File: src/rtl/harvos_dma_pkg.sv
// Shared types and constants for the harvos DMA copy engine.
package harvos_dma_pkg;

  typedef enum logic [1:0] {
    IDLE = 2'd0,
    RD   = 2'd1,
    WR   = 2'd2,
    FIN  = 2'd3
  } dma_state_e;

  localparam logic [3:0] DMA_SRC_OFF  = 4'h0;
  localparam logic [3:0] DMA_DST_OFF  = 4'h4;
  localparam logic [3:0] DMA_LEN_OFF  = 4'h8;
  localparam logic [3:0] DMA_CTRL_OFF = 4'hC;

  localparam int CTRL_START  = 0;
  localparam int CTRL_BUSY   = 1;
  localparam int CTRL_DONE   = 2;
  localparam int CTRL_ERR    = 3;
  localparam int CTRL_IRQ_EN = 4;
  localparam int CTRL_ABORT  = 5;

  function automatic logic [31:0] be_merge(input logic [31:0] old_val,
                                           input logic [31:0] new_val,
                                           input logic [3:0]  be);
    logic [31:0] r;
    r = old_val;
    for (int b = 0; b < 4; b++) begin
      if (be[b]) r[8*b +: 8] = new_val[8*b +: 8];
    end
    return r;
  endfunction

endpackage

File: src/rtl/harvos_dma_regs.sv
// Register file of the DMA copy engine: cfg decode, byte-enable merge,
// W1C/pulse bits, cursor updates and readback. irq_o exists with HARVOS_DMA_IRQ_EN.
module harvos_dma_regs
  import harvos_dma_pkg::*;
#(
  parameter int LEN_W = 16
) (
  input  logic             clk,
  input  logic             rst,
  input  logic             cfg_en_i,
  input  logic             cfg_we_i,
  input  logic [3:0]       cfg_addr_i,
  input  logic [31:0]      cfg_wdata_i,
  input  logic [3:0]       cfg_be_i,
  output logic [31:0]      cfg_rdata_o,
  input  logic             busy_i,
  input  logic             adv_i,
  input  logic             set_done_i,
  input  logic             set_err_i,
  input  logic             clr_status_i,
  output logic [31:0]      src_o,
  output logic [31:0]      dst_o,
  output logic [LEN_W-1:0] len_o,
  output logic             start_o,
  output logic             abort_o
`ifdef HARVOS_DMA_IRQ_EN
  ,
  output logic             irq_o
`endif
);

  logic [31:0]      src_q, src_d;
  logic [31:0]      dst_q, dst_d;
  logic [LEN_W-1:0] len_q, len_d;
  logic             done_q, done_d;
  logic             err_q, err_d;
  logic             irq_en_q, irq_en_d;
  logic             wr_src, wr_dst, wr_len, wr_ctrl_lo;

  assign wr_src     = cfg_en_i & cfg_we_i & (cfg_addr_i == DMA_SRC_OFF);
  assign wr_dst     = cfg_en_i & cfg_we_i & (cfg_addr_i == DMA_DST_OFF);
  assign wr_len     = cfg_en_i & cfg_we_i & (cfg_addr_i == DMA_LEN_OFF);
  assign wr_ctrl_lo = cfg_en_i & cfg_we_i & (cfg_addr_i == DMA_CTRL_OFF) & cfg_be_i[0];

  assign start_o = wr_ctrl_lo & cfg_wdata_i[CTRL_START];
  assign abort_o = wr_ctrl_lo & cfg_wdata_i[CTRL_ABORT];

  always_comb begin
    src_d    = src_q;
    dst_d    = dst_q;
    len_d    = len_q;
    done_d   = done_q;
    err_d    = err_q;
    irq_en_d = irq_en_q;
    if (adv_i) begin
      src_d = src_q + 32'd4;
      dst_d = dst_q + 32'd4;
      len_d = len_q - LEN_W'(4);
    end else if (!busy_i) begin
      if (wr_src) src_d = be_merge(src_q, cfg_wdata_i, cfg_be_i);
      if (wr_dst) dst_d = be_merge(dst_q, cfg_wdata_i, cfg_be_i);
      if (wr_len) len_d = LEN_W'(be_merge(32'(len_q), cfg_wdata_i, cfg_be_i));
    end
    if (wr_ctrl_lo) begin
      if (cfg_wdata_i[CTRL_DONE]) done_d = 1'b0;
      if (cfg_wdata_i[CTRL_ERR])  err_d  = 1'b0;
      irq_en_d = cfg_wdata_i[CTRL_IRQ_EN];
    end
    // Engine-side updates come last so they override a same-cycle W1C.
    if (clr_status_i) begin
      done_d = 1'b0;
      err_d  = 1'b0;
    end
    if (set_done_i) done_d = 1'b1;
    if (set_err_i)  err_d  = 1'b1;
  end

  always_ff @(posedge clk) begin
    if (rst) begin
      src_q    <= '0;
      dst_q    <= '0;
      len_q    <= '0;
      done_q   <= 1'b0;
      err_q    <= 1'b0;
      irq_en_q <= 1'b0;
    end else begin
      src_q    <= src_d;
      dst_q    <= dst_d;
      len_q    <= len_d;
      done_q   <= done_d;
      err_q    <= err_d;
      irq_en_q <= irq_en_d;
    end
  end

  assign src_o = src_q;
  assign dst_o = dst_q;
  assign len_o = len_q;

  always_comb begin
    cfg_rdata_o = '0;
    if (cfg_en_i && !cfg_we_i) begin
      case (cfg_addr_i)
        DMA_SRC_OFF: cfg_rdata_o = src_q;
        DMA_DST_OFF: cfg_rdata_o = dst_q;
        DMA_LEN_OFF: cfg_rdata_o = 32'(len_q);
        DMA_CTRL_OFF: begin
          cfg_rdata_o[CTRL_BUSY]   = busy_i;
          cfg_rdata_o[CTRL_DONE]   = done_q;
          cfg_rdata_o[CTRL_ERR]    = err_q;
          cfg_rdata_o[CTRL_IRQ_EN] = irq_en_q;
        end
        default: cfg_rdata_o = '0;
      endcase
    end
  end

`ifdef HARVOS_DMA_IRQ_EN
  logic irq_q;

  always_ff @(posedge clk) begin
    if (rst) irq_q <= 1'b0;
    else     irq_q <= irq_en_q & (done_q | err_q);
  end

  assign irq_o = irq_q;
`endif

endmodule

File: src/rtl/harvos_dma_copy.sv
// Memory-to-memory word copy engine driving the SoC DMA master port.
// Optional interrupt output is enabled by defining HARVOS_DMA_IRQ_EN.
module harvos_dma_copy
  import harvos_dma_pkg::*;
#(
  parameter int LEN_W       = 16,
  parameter int TIMEOUT_CYC = 1024
) (
  input  logic        clk,
  input  logic        rst,
  input  logic        cfg_en,
  input  logic        cfg_we,
  input  logic [3:0]  cfg_addr,
  input  logic [31:0] cfg_wdata,
  input  logic [3:0]  cfg_be,
  output logic [31:0] cfg_rdata,
  output logic        m_req,
  output logic        m_we,
  output logic [3:0]  m_be,
  output logic [31:0] m_addr,
  output logic [31:0] m_wdata,
  input  logic [31:0] m_rdata,
  input  logic        m_done,
  input  logic        m_fault
`ifdef HARVOS_DMA_IRQ_EN
  ,
  output logic        irq
`endif
);

  localparam int          TMO_W    = (TIMEOUT_CYC > 1) ? $clog2(TIMEOUT_CYC + 1) : 1;
  localparam int unsigned TMO_LAST = (TIMEOUT_CYC > 0) ? TIMEOUT_CYC - 1 : 0;

  dma_state_e       state_q, state_d;
  logic             m_req_q, m_req_d;
  logic             m_we_q, m_we_d;
  logic [3:0]       m_be_q, m_be_d;
  logic [31:0]      m_addr_q, m_addr_d;
  logic [31:0]      m_wdata_q, m_wdata_d;
  logic [TMO_W-1:0] tmo_q, tmo_d;
  logic             abort_q, abort_d;

  logic             busy, adv, set_done, set_err, clr_status;
  logic             start_pulse, abort_pulse, tmo_hit;
  logic [31:0]      src, dst;
  logic [LEN_W-1:0] len;

  assign busy    = (state_q != IDLE);
  assign tmo_hit = (TIMEOUT_CYC != 0) && (tmo_q == TMO_W'(TMO_LAST));

  harvos_dma_regs #(
    .LEN_W(LEN_W)
  ) u_regs (
    .clk          (clk),
    .rst          (rst),
    .cfg_en_i     (cfg_en),
    .cfg_we_i     (cfg_we),
    .cfg_addr_i   (cfg_addr),
    .cfg_wdata_i  (cfg_wdata),
    .cfg_be_i     (cfg_be),
    .cfg_rdata_o  (cfg_rdata),
    .busy_i       (busy),
    .adv_i        (adv),
    .set_done_i   (set_done),
    .set_err_i    (set_err),
    .clr_status_i (clr_status),
    .src_o        (src),
    .dst_o        (dst),
    .len_o        (len),
    .start_o      (start_pulse),
    .abort_o      (abort_pulse)
`ifdef HARVOS_DMA_IRQ_EN
    ,
    .irq_o        (irq)
`endif
  );

  always_comb begin
    state_d    = state_q;
    m_req_d    = m_req_q;
    m_we_d     = m_we_q;
    m_be_d     = m_be_q;
    m_addr_d   = m_addr_q;
    m_wdata_d  = m_wdata_q;
    tmo_d      = tmo_q;
    abort_d    = abort_q | (abort_pulse & busy);
    adv        = 1'b0;
    set_done   = 1'b0;
    set_err    = 1'b0;
    clr_status = 1'b0;

    case (state_q)
      IDLE: begin
        abort_d = 1'b0;
        if (start_pulse) begin
          if ((|src[1:0]) || (|dst[1:0]) || (|len[1:0])) begin
            set_err = 1'b1;
          end else if (len == '0) begin
            set_done = 1'b1;
          end else begin
            clr_status = 1'b1;
            state_d    = RD;
            m_req_d    = 1'b1;
            m_we_d     = 1'b0;
            m_be_d     = 4'hF;
            m_addr_d   = src;
            tmo_d      = '0;
          end
        end
      end

      RD, WR: begin
        if (!m_req_q) begin
          // Gap cycle after the previous beat: launch the next one.
          m_req_d  = 1'b1;
          m_we_d   = (state_q == WR);
          m_be_d   = 4'hF;
          m_addr_d = (state_q == WR) ? dst : src;
          tmo_d    = '0;
        end else if (m_fault) begin
          set_err = 1'b1;
          state_d = IDLE;
          m_req_d = 1'b0;
          m_we_d  = 1'b0;
          m_be_d  = 4'h0;
          tmo_d   = '0;
        end else if (m_done) begin
          m_req_d = 1'b0;
          m_we_d  = 1'b0;
          m_be_d  = 4'h0;
          tmo_d   = '0;
          if (state_q == RD) m_wdata_d = m_rdata;
          else               adv       = 1'b1;
          if (abort_d) begin
            set_err = 1'b1;
            state_d = IDLE;
          end else if (state_q == RD) begin
            state_d = WR;
          end else if (len == LEN_W'(4)) begin
            state_d = FIN;
          end else begin
            state_d = RD;
          end
        end else if (tmo_hit) begin
          set_err = 1'b1;
          state_d = IDLE;
          m_req_d = 1'b0;
          m_we_d  = 1'b0;
          m_be_d  = 4'h0;
          tmo_d   = '0;
        end else begin
          tmo_d = tmo_q + TMO_W'(1);
        end
      end

      FIN: begin
        set_done = 1'b1;
        state_d  = IDLE;
      end

      default: state_d = IDLE;
    endcase
  end

  always_ff @(posedge clk) begin
    if (rst) begin
      state_q   <= IDLE;
      m_req_q   <= 1'b0;
      m_we_q    <= 1'b0;
      m_be_q    <= 4'h0;
      m_addr_q  <= '0;
      m_wdata_q <= '0;
      tmo_q     <= '0;
      abort_q   <= 1'b0;
    end else begin
      state_q   <= state_d;
      m_req_q   <= m_req_d;
      m_we_q    <= m_we_d;
      m_be_q    <= m_be_d;
      m_addr_q  <= m_addr_d;
      m_wdata_q <= m_wdata_d;
      tmo_q     <= tmo_d;
      abort_q   <= abort_d;
    end
  end

  assign m_req   = m_req_q;
  assign m_we    = m_we_q;
  assign m_be    = m_be_q;
  assign m_addr  = m_addr_q;
  assign m_wdata = m_wdata_q;

endmodule
File: config.mk
export PLATFORM = ihp-sg13g2
export DESIGN_NAME = harvos_dma_copy
export DESIGN_NICKNAME = d
export VERILOG_FILES = /design/src/rtl/harvos_dma_pkg.sv /design/src/rtl/harvos_dma_regs.sv /design/src/rtl/harvos_dma_copy.sv
export SDC_FILE = /design/constraint.sdc
export NUM_CORES = 1
export LEC_CHECK = 0
export ABC_CLOCK_PERIOD_IN_PS = 1800
export BUFFER_PORTS_ARGS = -buffer_cell sg13g2_buf_4
export CAP_MARGIN = 25
export CORE_ASPECT_RATIO = 0.8
export CORE_MARGIN = 22
export CORE_UTILIZATION = 40
export CTS_CLUSTER_SIZE = 5
export DETAILED_ROUTE_END_ITERATION = 8
export SLEW_MARGIN = 40
export SYNTH_ARGS = -nofsm -noshare
export SYNTH_HDL_FRONTEND = slang
export SYNTH_SLANG_ARGS = --single-unit
export TNS_END_PERCENT = 10
File: constraint.sdc
create_clock -name clk -period 1.8 [get_ports clk]
set_input_delay 0.27 -clock clk [delete_from_list [all_inputs] [get_ports clk]]
set_output_delay 0.27 -clock clk [all_outputs]
set_load 0.02 [all_outputs]
==> results of run 1 <==
-- power groups by stage --
stage	clock, mW	combinational, mW	sequential (mW)
after floorplan	0	0.135	4.99
after global placement	0	0.294	5.00
after detailed placement	0	0.296	5.00
final	3.93	0.306	4.95
after CTS	3.97	0.298	4.95
after global routing	4.15	0.336	4.95
-- synthesized netlist by cell type, types with 15 or more instances --
master	instances	area (sq um)
mux2_1	36	653
a221oi_1	26	377
and2_1	45	408
nor2_1	88	639
a21oi_1	186	1690
nand2_1	143	1040
dfrbpq_1	164	8030
nor4_1	31	337
a22oi_1	66	716
inv_1	41	223
or2_1	15	136
nor3_1	103	934
buf_2	46	417
nand4_1	35	381
buf_1	99	719
o21ai_1	76	689
nand3_1	25	227
buf_4	19	276
and4_1	15	218
-- worst register-to-register path: stages, from the launching register on --
cell and delay (ns):
dfrbpq_1 0.19, nand4_1 0.32, nor4_2 0.33, buf_1 0.21, and4_1 0.20, nor3_1 0.04
nor4_1 0.18
-- kinds of logic (layout without fill, tap and decap cells) --
family                 Yosys count  count (layout)  share of synthesized area
AND/OR/NAND/NOR                560             560                      0.263
XOR/XNOR                         3               3                    0.00224
other                            1             164                   0.000373
buffers and inverters          219             462                      0.101
multiplexers                    36              36                     0.0335
AO/OA/AOI/OAI                  368             368                      0.187
flip-flops                     164             164                      0.413
-- registers in the layout (all words and copies together), names as in the netlist --
register	count
u_regs.irq_en_q	1
u_regs.src_o	32
u_regs.err_q	1
m_req	1
u_regs.done_q	1
abort_q	1
u_regs.dst_o	32
m_addr	32
tmo_q	11
state_q	2
m_be	1
m_we	1
m_wdata	32
u_regs.len_o	16
-- layer usage --
metal	vias to the layer above	GRT usage	part of all wire	routed length, um
Metal1	5560	-	-	-
Metal2	5215	0.219	0.45	24000
Metal3	405	0.175	0.50	26500
Metal4	13	0.00521	0.050	2670
Metal5	-	0.000244	0.0018	94
-- through the flow --
step                      area [sq um]  instances
after detailed placement         23000       1703
after global routing             24500       1757
after global placement           23000       1703
after floorplan                  20700       1514
final                            24500       1757
after CTS                        24500       1756
-- worst min-delay path by stage --
stage	cells past startpoint	slack, ns	from	endpoint
3_5_place_dp	2	0.28	tmo_q[10]	tmo_q[10]
4_1_cts	3	0.03	m_rdata[26]	m_wdata[26]
5_1_grt	3	0.03	m_rdata[13]	m_wdata[13]
3_3_place_gp	2	0.26	tmo_q[10]	tmo_q[10]
2_1_floorplan	2	0.25	tmo_q[10]	tmo_q[10]
6_report	3	0.06	m_rdata[17]	m_wdata[17]
-- layout make-up --
class                      count  share of cell area
multi-input combinational    967               0.386
sequential                   164               0.328
timing repair buffer         368               0.166
clock buffer                  49              0.0613
tie                          164              0.0485
inverter                      41             0.00910
clock inverter                 4            0.000888
-- cells in the final DEF (no fill, tap or decap) --
master and count:
a21o_1 13, a21oi_1 186, a21oi_2 1, a221oi_1 26, a22oi_1 66, and2_1 45
and3_1 12, and4_1 15, buf_1 163, buf_16 16, buf_2 20, buf_4 182
buf_8 36, dfrbpq_1 164, inv_1 45, mux2_1 36, nand2_1 143, nand2b_1 12
nand3_1 25, nand3b_1 6, nand4_1 35, nor2_1 88, nor2_2 2, nor2b_1 4
nor3_1 103, nor3_2 2, nor4_1 31, nor4_2 9, o21ai_1 76, or2_1 15
or3_1 7, or4_1 6, tiehi 164, xnor2_1 1, xor2_1 2
-- timing repair --
| item | 4_1_cts | 5_1_grt |
|---|---|---|
| gates resized for setup | 0 | 0 |
| setup endpoints to repair | 0 | 1 |
| setup buffers | 0 | 1 |
==> flow_summary.json, run 1 <==
{
  "syn_area_per_cell_sq_um": 14.4,
  "drv_cap": 0,
  "die_w_um": 291,
  "switching_share": 0.161,
  "place_hpwl_mm": 42.7,
  "cts-root-buf": "buf_8",
  "multi_input_area_sq_mm": 0.00947,
  "fillers": 2872,
  "ant_nets": 0,
  "clockPowerShare": 0.428,
  "overflow": 0,
  "crit_path_end": "cfg_rdata[30]",
  "slew_viol_final": 0,
  "total_power_mw": 9.19,
  "grt_antenna_before_repair": 0,
  "min_period_ns": 1.69,
  "grt_use_total": 0.0986,
  "holdCritPathClass": "input pin to flop",
  "finalWorstSetupSlack_ns": 0.112,
  "clock_path_buffers": 3,
  "utilization": 0.507,
  "drv_fanout": 1,
  "crit_arrival_ns": 1.42,
  "critPathKind": "input pin to output port",
  "globalplace.congestion": 0.584,
  "cts_tree": "built",
  "num_tap_cells": 0,
  "hold_viol_final": 0,
  "p_per_area_mw_per_mm2": 375,
  "r2r_slack_ns": 0.19,
  "cts_num_sinks": 164,
  "dp_slack_ns": 0.104,
  "crit_path_frequent_cell": "buf_4",
  "crit_cells": 7,
  "routed_wl_mm": 53.2,
  "timing.hold.ws_ns": 0.0628,
  "crit_path_max_fanout": 8,
  "finalSetupTns_ns": 0,
  "cts.clk_slew.worst_paths_ns": 0.03,
  "seqCellArea_sq_mm": 0.00803,
  "via_per_inst": 6.37,
  "worst_clock_skew_ns": 0.00815,
  "wl_per_cell_um": 30.3,
  "status": "complete, but fails checks",
  "cts_hold_buf": 0,
  "rows": 52,
  "synth_cell_types": 34,
  "tightest_slew_ns": 0.370,
  "synth_ff_type": "dfrbpq_1",
  "grt_max_degree": 17,
  "drt_iter0_drc": 757,
  "final_nets": 1833,
  "violations": "fanout limit",
  "die_area_sq_mm": 0.0702,
  "clk_latency_ns": 0.38,
  "cp_top_family": "simple AND/OR/NAND/NOR gates",
  "ioPinCount": 180,
  "port_buffers": 179,
  "core_sq_mm": 0.0484,
  "ir_drop_v": 0.00683,
  "synthesis.area_sq_mm": 0.0195,
  "clock.fmax_ghz": 0.592,
  "vias": 11193,
  "setup_viol": 0,
  "first_pass_iters": 5,
  "cpPeakStageDelay_ns": 0.28,
  "start_util": 0.402,
  "relSlewSlack": 0.853,
  "reg2reg_to": "u_regs.dst_o[26]",
  "crit_required_ns": 1.53,
  "num_antenna_cells": 0,
  "intPower_mw": 7.71,
  "yosysWarningCount": 1,
  "p_switching_mw": 1.48,
  "seq_area_frac_synth": 0.413,
  "rsz0062_at_grt": "no",
  "p_leak_nw": 1620,
  "cts-buffers-inserted": 49,
  "startpoint": "cfg_addr[0]",
  "synth.ff_latch_count": 164,
  "rr_startpoint": "u_regs.dst_o[4]",
  "p_comb_frac": 0.033,
  "drive_gt1_frac": 0.153,
  "critPathBufInv": 3,
  "grt_pass1_vias": 11253,
  "netlist_instances": 1351,
  "min_period_over_period": 0.938,
  "cp-start-kind": "input pin",
  "drcViolationCount": 0,
  "dieHeight_um": 241,
  "critPathCaptureType": "output port",
  "worstRegToRegCells": 6,
  "area.growth.synth_to_final_pct": 25.9,
  "grt_pass1_wl_mm": 80.1,
  "sequentialPowerShare": 0.539,
  "cts_max_level": 5,
  "crit_slowest_cell": "and2_1",
  "crit_chain": "buf_4, nor3_1, and2_1, buf_1, a22oi_1, nor2_1, buf_4"
}
Power figures use the tool's default switching activity.
==> inputs of run 2 (changes only) <==
Settings changed: CORE_MARGIN 22 to 35.
==> run 2 against run 1 <==
Compared with the run above:
- the flow still finishes with violations (fanout limit)
- sequential power about the same
- final cell count is 0.17% higher
- combinational power about the same
- design area up 0.22%
==> flow_summary.json, run 2 (same netlist as run 1, synthesis figures left out) <==
{
  "rr_startpoint": "state_q[0]",
  "num_tap_cells": 0,
  "worstRegToRegCells": 7,
  "utilization": 0.518,
  "crit_required_ns": 1.53,
  "top_usage_layer": "Metal2",
  "hold_viol_final": 0,
  "routed_wl_mm": 55.6,
  "cp-start-kind": "input pin",
  "postCtsSetupBuffers": 0,
  "core_sq_mm": 0.0475,
  "relSlewSlack": 0.823,
  "grt.metal4_usage": 0.00261,
  "clock_path_buffers": 3,
  "min_period_over_period": 0.923,
  "first_pass_iters": 5,
  "timing.hold.ws_ns": 0.0644,
  "finalWorstSetupSlack_ns": 0.139,
  "p_switching_mw": 1.46,
  "die_w_um": 317,
  "clockPowerShare": 0.427,
  "min_period_ns": 1.66,
  "status": "complete, but fails checks",
  "slew_viol_final": 0,
  "grt_pass1_wl_mm": 82.4,
  "setup_viol": 0,
  "drt_iter0_drc": 714,
  "cts_hold_buf": 0,
  "fin_area_sq_mm": 0.0246,
  "port_buffers": 179,
  "post_cts_resized": 0,
  "die_area_sq_mm": 0.0847,
  "p_comb_frac": 0.034,
  "rsz0062_at_grt": "no",
  "grt_pass1_vias": 11227,
  "use_metal2": 0.184,
  "critPathKind": "input pin to output port",
  "crit_arrival_ns": 1.39,
  "p_per_area_mw_per_mm2": 373,
  "cts_tree": "built",
  "cts_num_sinks": 164,
  "ant_nets": 0,
  "start_util": 0.410,
  "dp_slack_ns": 0.129,
  "wl_per_cell_um": 31.6,
  "vias": 11144,
  "r2r_slack_ns": 0.17,
  "clock.fmax_ghz": 0.602,
  "ir_drop_v": 0.00967,
  "cts_max_level": 5,
  "crit_path_max_fanout": 8,
  "final_nets": 1836,
  "clk_latency_ns": 0.38,
  "total_power_mw": 9.18,
  "worst_clock_skew_ns": 0.00552,
  "globalplace.congestion": 0.557,
  "final_cell_mix": "186 x a21oi_1, 180 x buf_4, 174 x buf_1",
  "grt_use_total": 0.0840,
  "grt_max_degree": 17,
  "p_leak_nw": 1570,
  "via_per_inst": 6.33,
  "dp.cells": 1707,
  "crit_path_end": "cfg_rdata[9]",
  "reg2reg_to": "m_addr[16]",
  "drv_fanout": 1,
  "critPathCaptureType": "output port",
  "overflow": 0,
  "drcViolationCount": 0,
  "grt_antenna_before_repair": 0,
  "cts-buffers-inserted": 49,
  "ioPinCount": 180,
  "holdCritPathClass": "input pin to flop",
  "switching_share": 0.160,
  "tightest_slew_ns": 0.445,
  "startpoint": "cfg_addr[0]",
  "area.growth.synth_to_final_pct": 26.2,
  "final_common_cell": "a21oi_1",
  "use_metal3": 0.152,
  "drv_cap": 0,
  "fin_cells": 1760,
  "dieHeight_um": 267,
  "intPower_mw": 7.71,
  "finalSetupTns_ns": 0,
  "place_hpwl_mm": 45.0,
  "rows": 51,
  "dpl_cell_area_sq_mm": 0.0230,
  "num_antenna_cells": 0,
  "sequentialPowerShare": 0.540,
  "violations": "fanout limit",
  "drive_gt1_frac": 0.148,
  "cts.clk_slew.worst_paths_ns": 0.03,
  "cts-root-buf": "buf_8"
}
run 2: cell count changes in the layout (fill, tap and decap cells not counted):
cell	delta
buf_1	+11
buf_2	-10
buf_4	-2
buf_8	+4
run 2: how the worst min path moves through the flow:
| stage | startpoint | end | slack, ns | cells past startpoint |
|---|---|---|---|---|
| 6_report | m_rdata[15] | m_wdata[15] | 0.06 | 3 |
| 5_1_grt | m_rdata[18] | m_wdata[18] | 0.03 | 3 |
| 4_1_cts | m_rdata[1] | m_wdata[1] | 0.03 | 3 |
| 3_5_place_dp | tmo_q[10] | tmo_q[10] | 0.26 | 2 |
| 3_3_place_gp | tmo_q[10] | tmo_q[10] | 0.26 | 2 |
| 2_1_floorplan | tmo_q[10] | tmo_q[10] | 0.25 | 2 |
run 2: metal layers:
| metal | vias to the layer above | wire, um |
|---|---|---|
| Metal5 | - | 96 |
| Metal4 | 13 | 2290 |
| Metal3 | 409 | 27200 |
| Metal2 | 5164 | 25900 |
| Metal1 | 5558 | - |
run 2: cell type report:
| class | instances | area, sq um |
|---|---|---|
| clock inverter | 4 | 21.8 |
| fill | 2766 | 22900 |
| multi-input combinational | 967 | 9470 |
| inverter | 41 | 223 |
| timing repair buffer | 371 | 4130 |
| tie | 164 | 1190 |
| sequential | 164 | 8030 |
| clock buffer | 49 | 1500 |
run 2: critical path: stages:
cell and delay [ns]:
buf_4 0.06, or2_1 0.16, nor2_1 0.26, buf_1 0.24, a22oi_1 0.10, a21oi_1 0.15
buf_4 0.15
run 2: power groups by stage:
stage	clock (mW)	sequential (mW)	combinational [mW]
floorplan	0	4.99	0.135
global placement	0	5.00	0.298
detailed placement	0	5.00	0.299
CTS	3.94	4.95	0.300
global route	4.11	4.95	0.337
finish	3.91	4.95	0.307
==> inputs of run 3 (changes only) <==
Settings changed: CORE_ASPECT_RATIO 0.8 to not set, CORE_UTILIZATION 40 to 35.
==> run 3 against run 2 <==
Compared with the run above:
- the flow still finishes with violations (fanout limit)
- clock power about the same
- worst setup slack worse by 0.012 ns
- global-route usage down 0.65 points
- highest routed layer unchanged
- die area up 11%
- via count up 0.55%
- worst hold slack better by 0.0029 ns
==> flow_summary.json, run 3 (same netlist as run 1, synthesis figures left out) <==
{
  "start_util": 0.358,
  "final_cell_mix": "186 x a21oi_1, 185 x buf_4, 164 x dfrbpq_1, 164 x tiehi, 146 x buf_1",
  "clock_path_buffers": 3,
  "min_path_cells": 3,
  "die_area_sq_mm": 0.0936,
  "final_common_cell": "a21oi_1",
  "via_per_inst": 6.41,
  "port_buffers": 179,
  "drv_fanout": 1,
  "clock.fmax_ghz": 0.598,
  "drcViolationCount": 0,
  "p_per_area_mw_per_mm2": 374,
  "p_leak_nw": 2000,
  "ant_nets": 0,
  "place_hpwl_mm": 46.1,
  "postCtsSetupBuffers": 0,
  "violations": "fanout limit",
  "die_w_um": 306,
  "ir_drop_v": 0.00554,
  "hold_viol_final": 0,
  "cts-buffers-inserted": 49,
  "grt_antenna_before_repair": 0,
  "cts_max_level": 5,
  "final_nets": 1824,
  "holdCritPathClass": "input pin to flop",
  "relSlewSlack": 0.844,
  "dieHeight_um": 306,
  "crit_required_ns": 2.05,
  "post_cts_resized": 0,
  "critPathKind": "flop to flop",
  "reg2reg_to": "u_regs.src_o[22]",
  "fin_area_sq_mm": 0.0246,
  "overflow": 0,
  "drt_iter0_drc": 724,
  "globalplace.congestion": 0.541,
  "num_antenna_cells": 0,
  "crit_path_end": "u_regs.src_o[22]",
  "grt_pass1_wl_mm": 83.8,
  "first_pass_iters": 5,
  "cts_tree": "built",
  "cts.clk_slew.worst_paths_ns": 0.03,
  "cp-start-kind": "flop",
  "grt_max_degree": 17,
  "timing.hold.ws_ns": 0.0673,
  "rows": 61,
  "core_sq_mm": 0.0543,
  "area.growth.synth_to_final_pct": 26.2,
  "r2r_slack_ns": 0.13,
  "num_tap_cells": 0,
  "finalSetupTns_ns": 0,
  "hold_start": "m_rdata[5]",
  "cts_num_sinks": 164,
  "tightest_slew_ns": 0.390,
  "worstRegToRegCells": 5,
  "drive_gt1_frac": 0.158,
  "min_period_ns": 1.67,
  "crit_arrival_ns": 1.92,
  "clk_latency_ns": 0.37,
  "rr_startpoint": "u_regs.src_o[12]",
  "status": "complete, but fails checks",
  "cts_hold_buf": 0,
  "grt_pass1_vias": 11182,
  "slew_viol_final": 0,
  "setup_viol": 0,
  "routed_wl_mm": 56.3,
  "grt_use_total": 0.0775,
  "worst_clock_skew_ns": 0.00801,
  "startpoint": "u_regs.src_o[12]",
  "min_period_over_period": 0.930,
  "wl_per_cell_um": 32.2,
  "crit_path_max_fanout": 5,
  "cts-root-buf": "buf_8",
  "critPathCaptureType": "flop",
  "dpl_cell_area_sq_mm": 0.0231,
  "ioPinCount": 180,
  "drv_cap": 0,
  "rsz0062_at_grt": "no",
  "vias": 11205
}
-- run 3: cell count changes in the layout (fill, tap and decap cells not counted) --
cell | previous run | this run
buf_2 | 10 | 18
buf_8 | 40 | 43
buf_4 | 180 | 185
buf_1 | 174 | 146
-- run 3: final cells by class --
cell class | instances | area, sq um
multi-input combinational | 967 | 9470
inverter | 41 | 223
tie | 164 | 1190
sequential | 164 | 8030
fill | 3300 | 29800
clock inverter | 4 | 21.8
timing repair buffer | 359 | 4140
clock buffer | 49 | 1500
-- run 3: where the power goes --
part / internal (mW) / total (mW) / switching [mW]
Sequential: 4.95 / 4.95 / 0.00803
Clock: 2.64 / 3.93 / 1.29
Combinational: 0.123 / 0.312 / 0.188
Total: 7.71 / 9.20 / 1.48
-- run 3: critical path, stage by stage (launching register included) --
cell	delay [ns]
dfrbpq_1	0.28
nand4_1	0.33
or4_1	0.33
nor4_2	0.34
a221oi_1	0.17
nor3_2	0.11
-- run 3: routing by layer --
layer	track usage	routed length, um	part of all wire	vias up
Metal3	0.132	26800	0.47	370
Metal2	0.183	27200	0.48	5293
Metal5	0	35	0.00062	-
Metal1	-	-	-	5536
Metal4	0.000359	2360	0.042	6
-- run 3: how the worst min path moves through the flow --
stage          slack, ns         end
2_1_floorplan       0.25   tmo_q[10]
3_3_place_gp        0.26   tmo_q[10]
3_5_place_dp        0.26   tmo_q[10]
4_1_cts             0.03  m_wdata[5]
5_1_grt             0.03  m_wdata[4]
6_report            0.07  m_wdata[5]
-- run 3: through the flow --
step	power [mW]	utilization	instances	setup WS (ns)
6_report	9.20	0.452	1748	0.127
5_1_grt	9.43	0.452	1748	0.0146
4_1_cts	9.23	0.452	1748	0.115
3_5_place_dp	5.30	0.424	1695	0.133
3_3_place_gp	5.30	0.424	1695	0.137
2_1_floorplan	5.13	-	1514	0.421
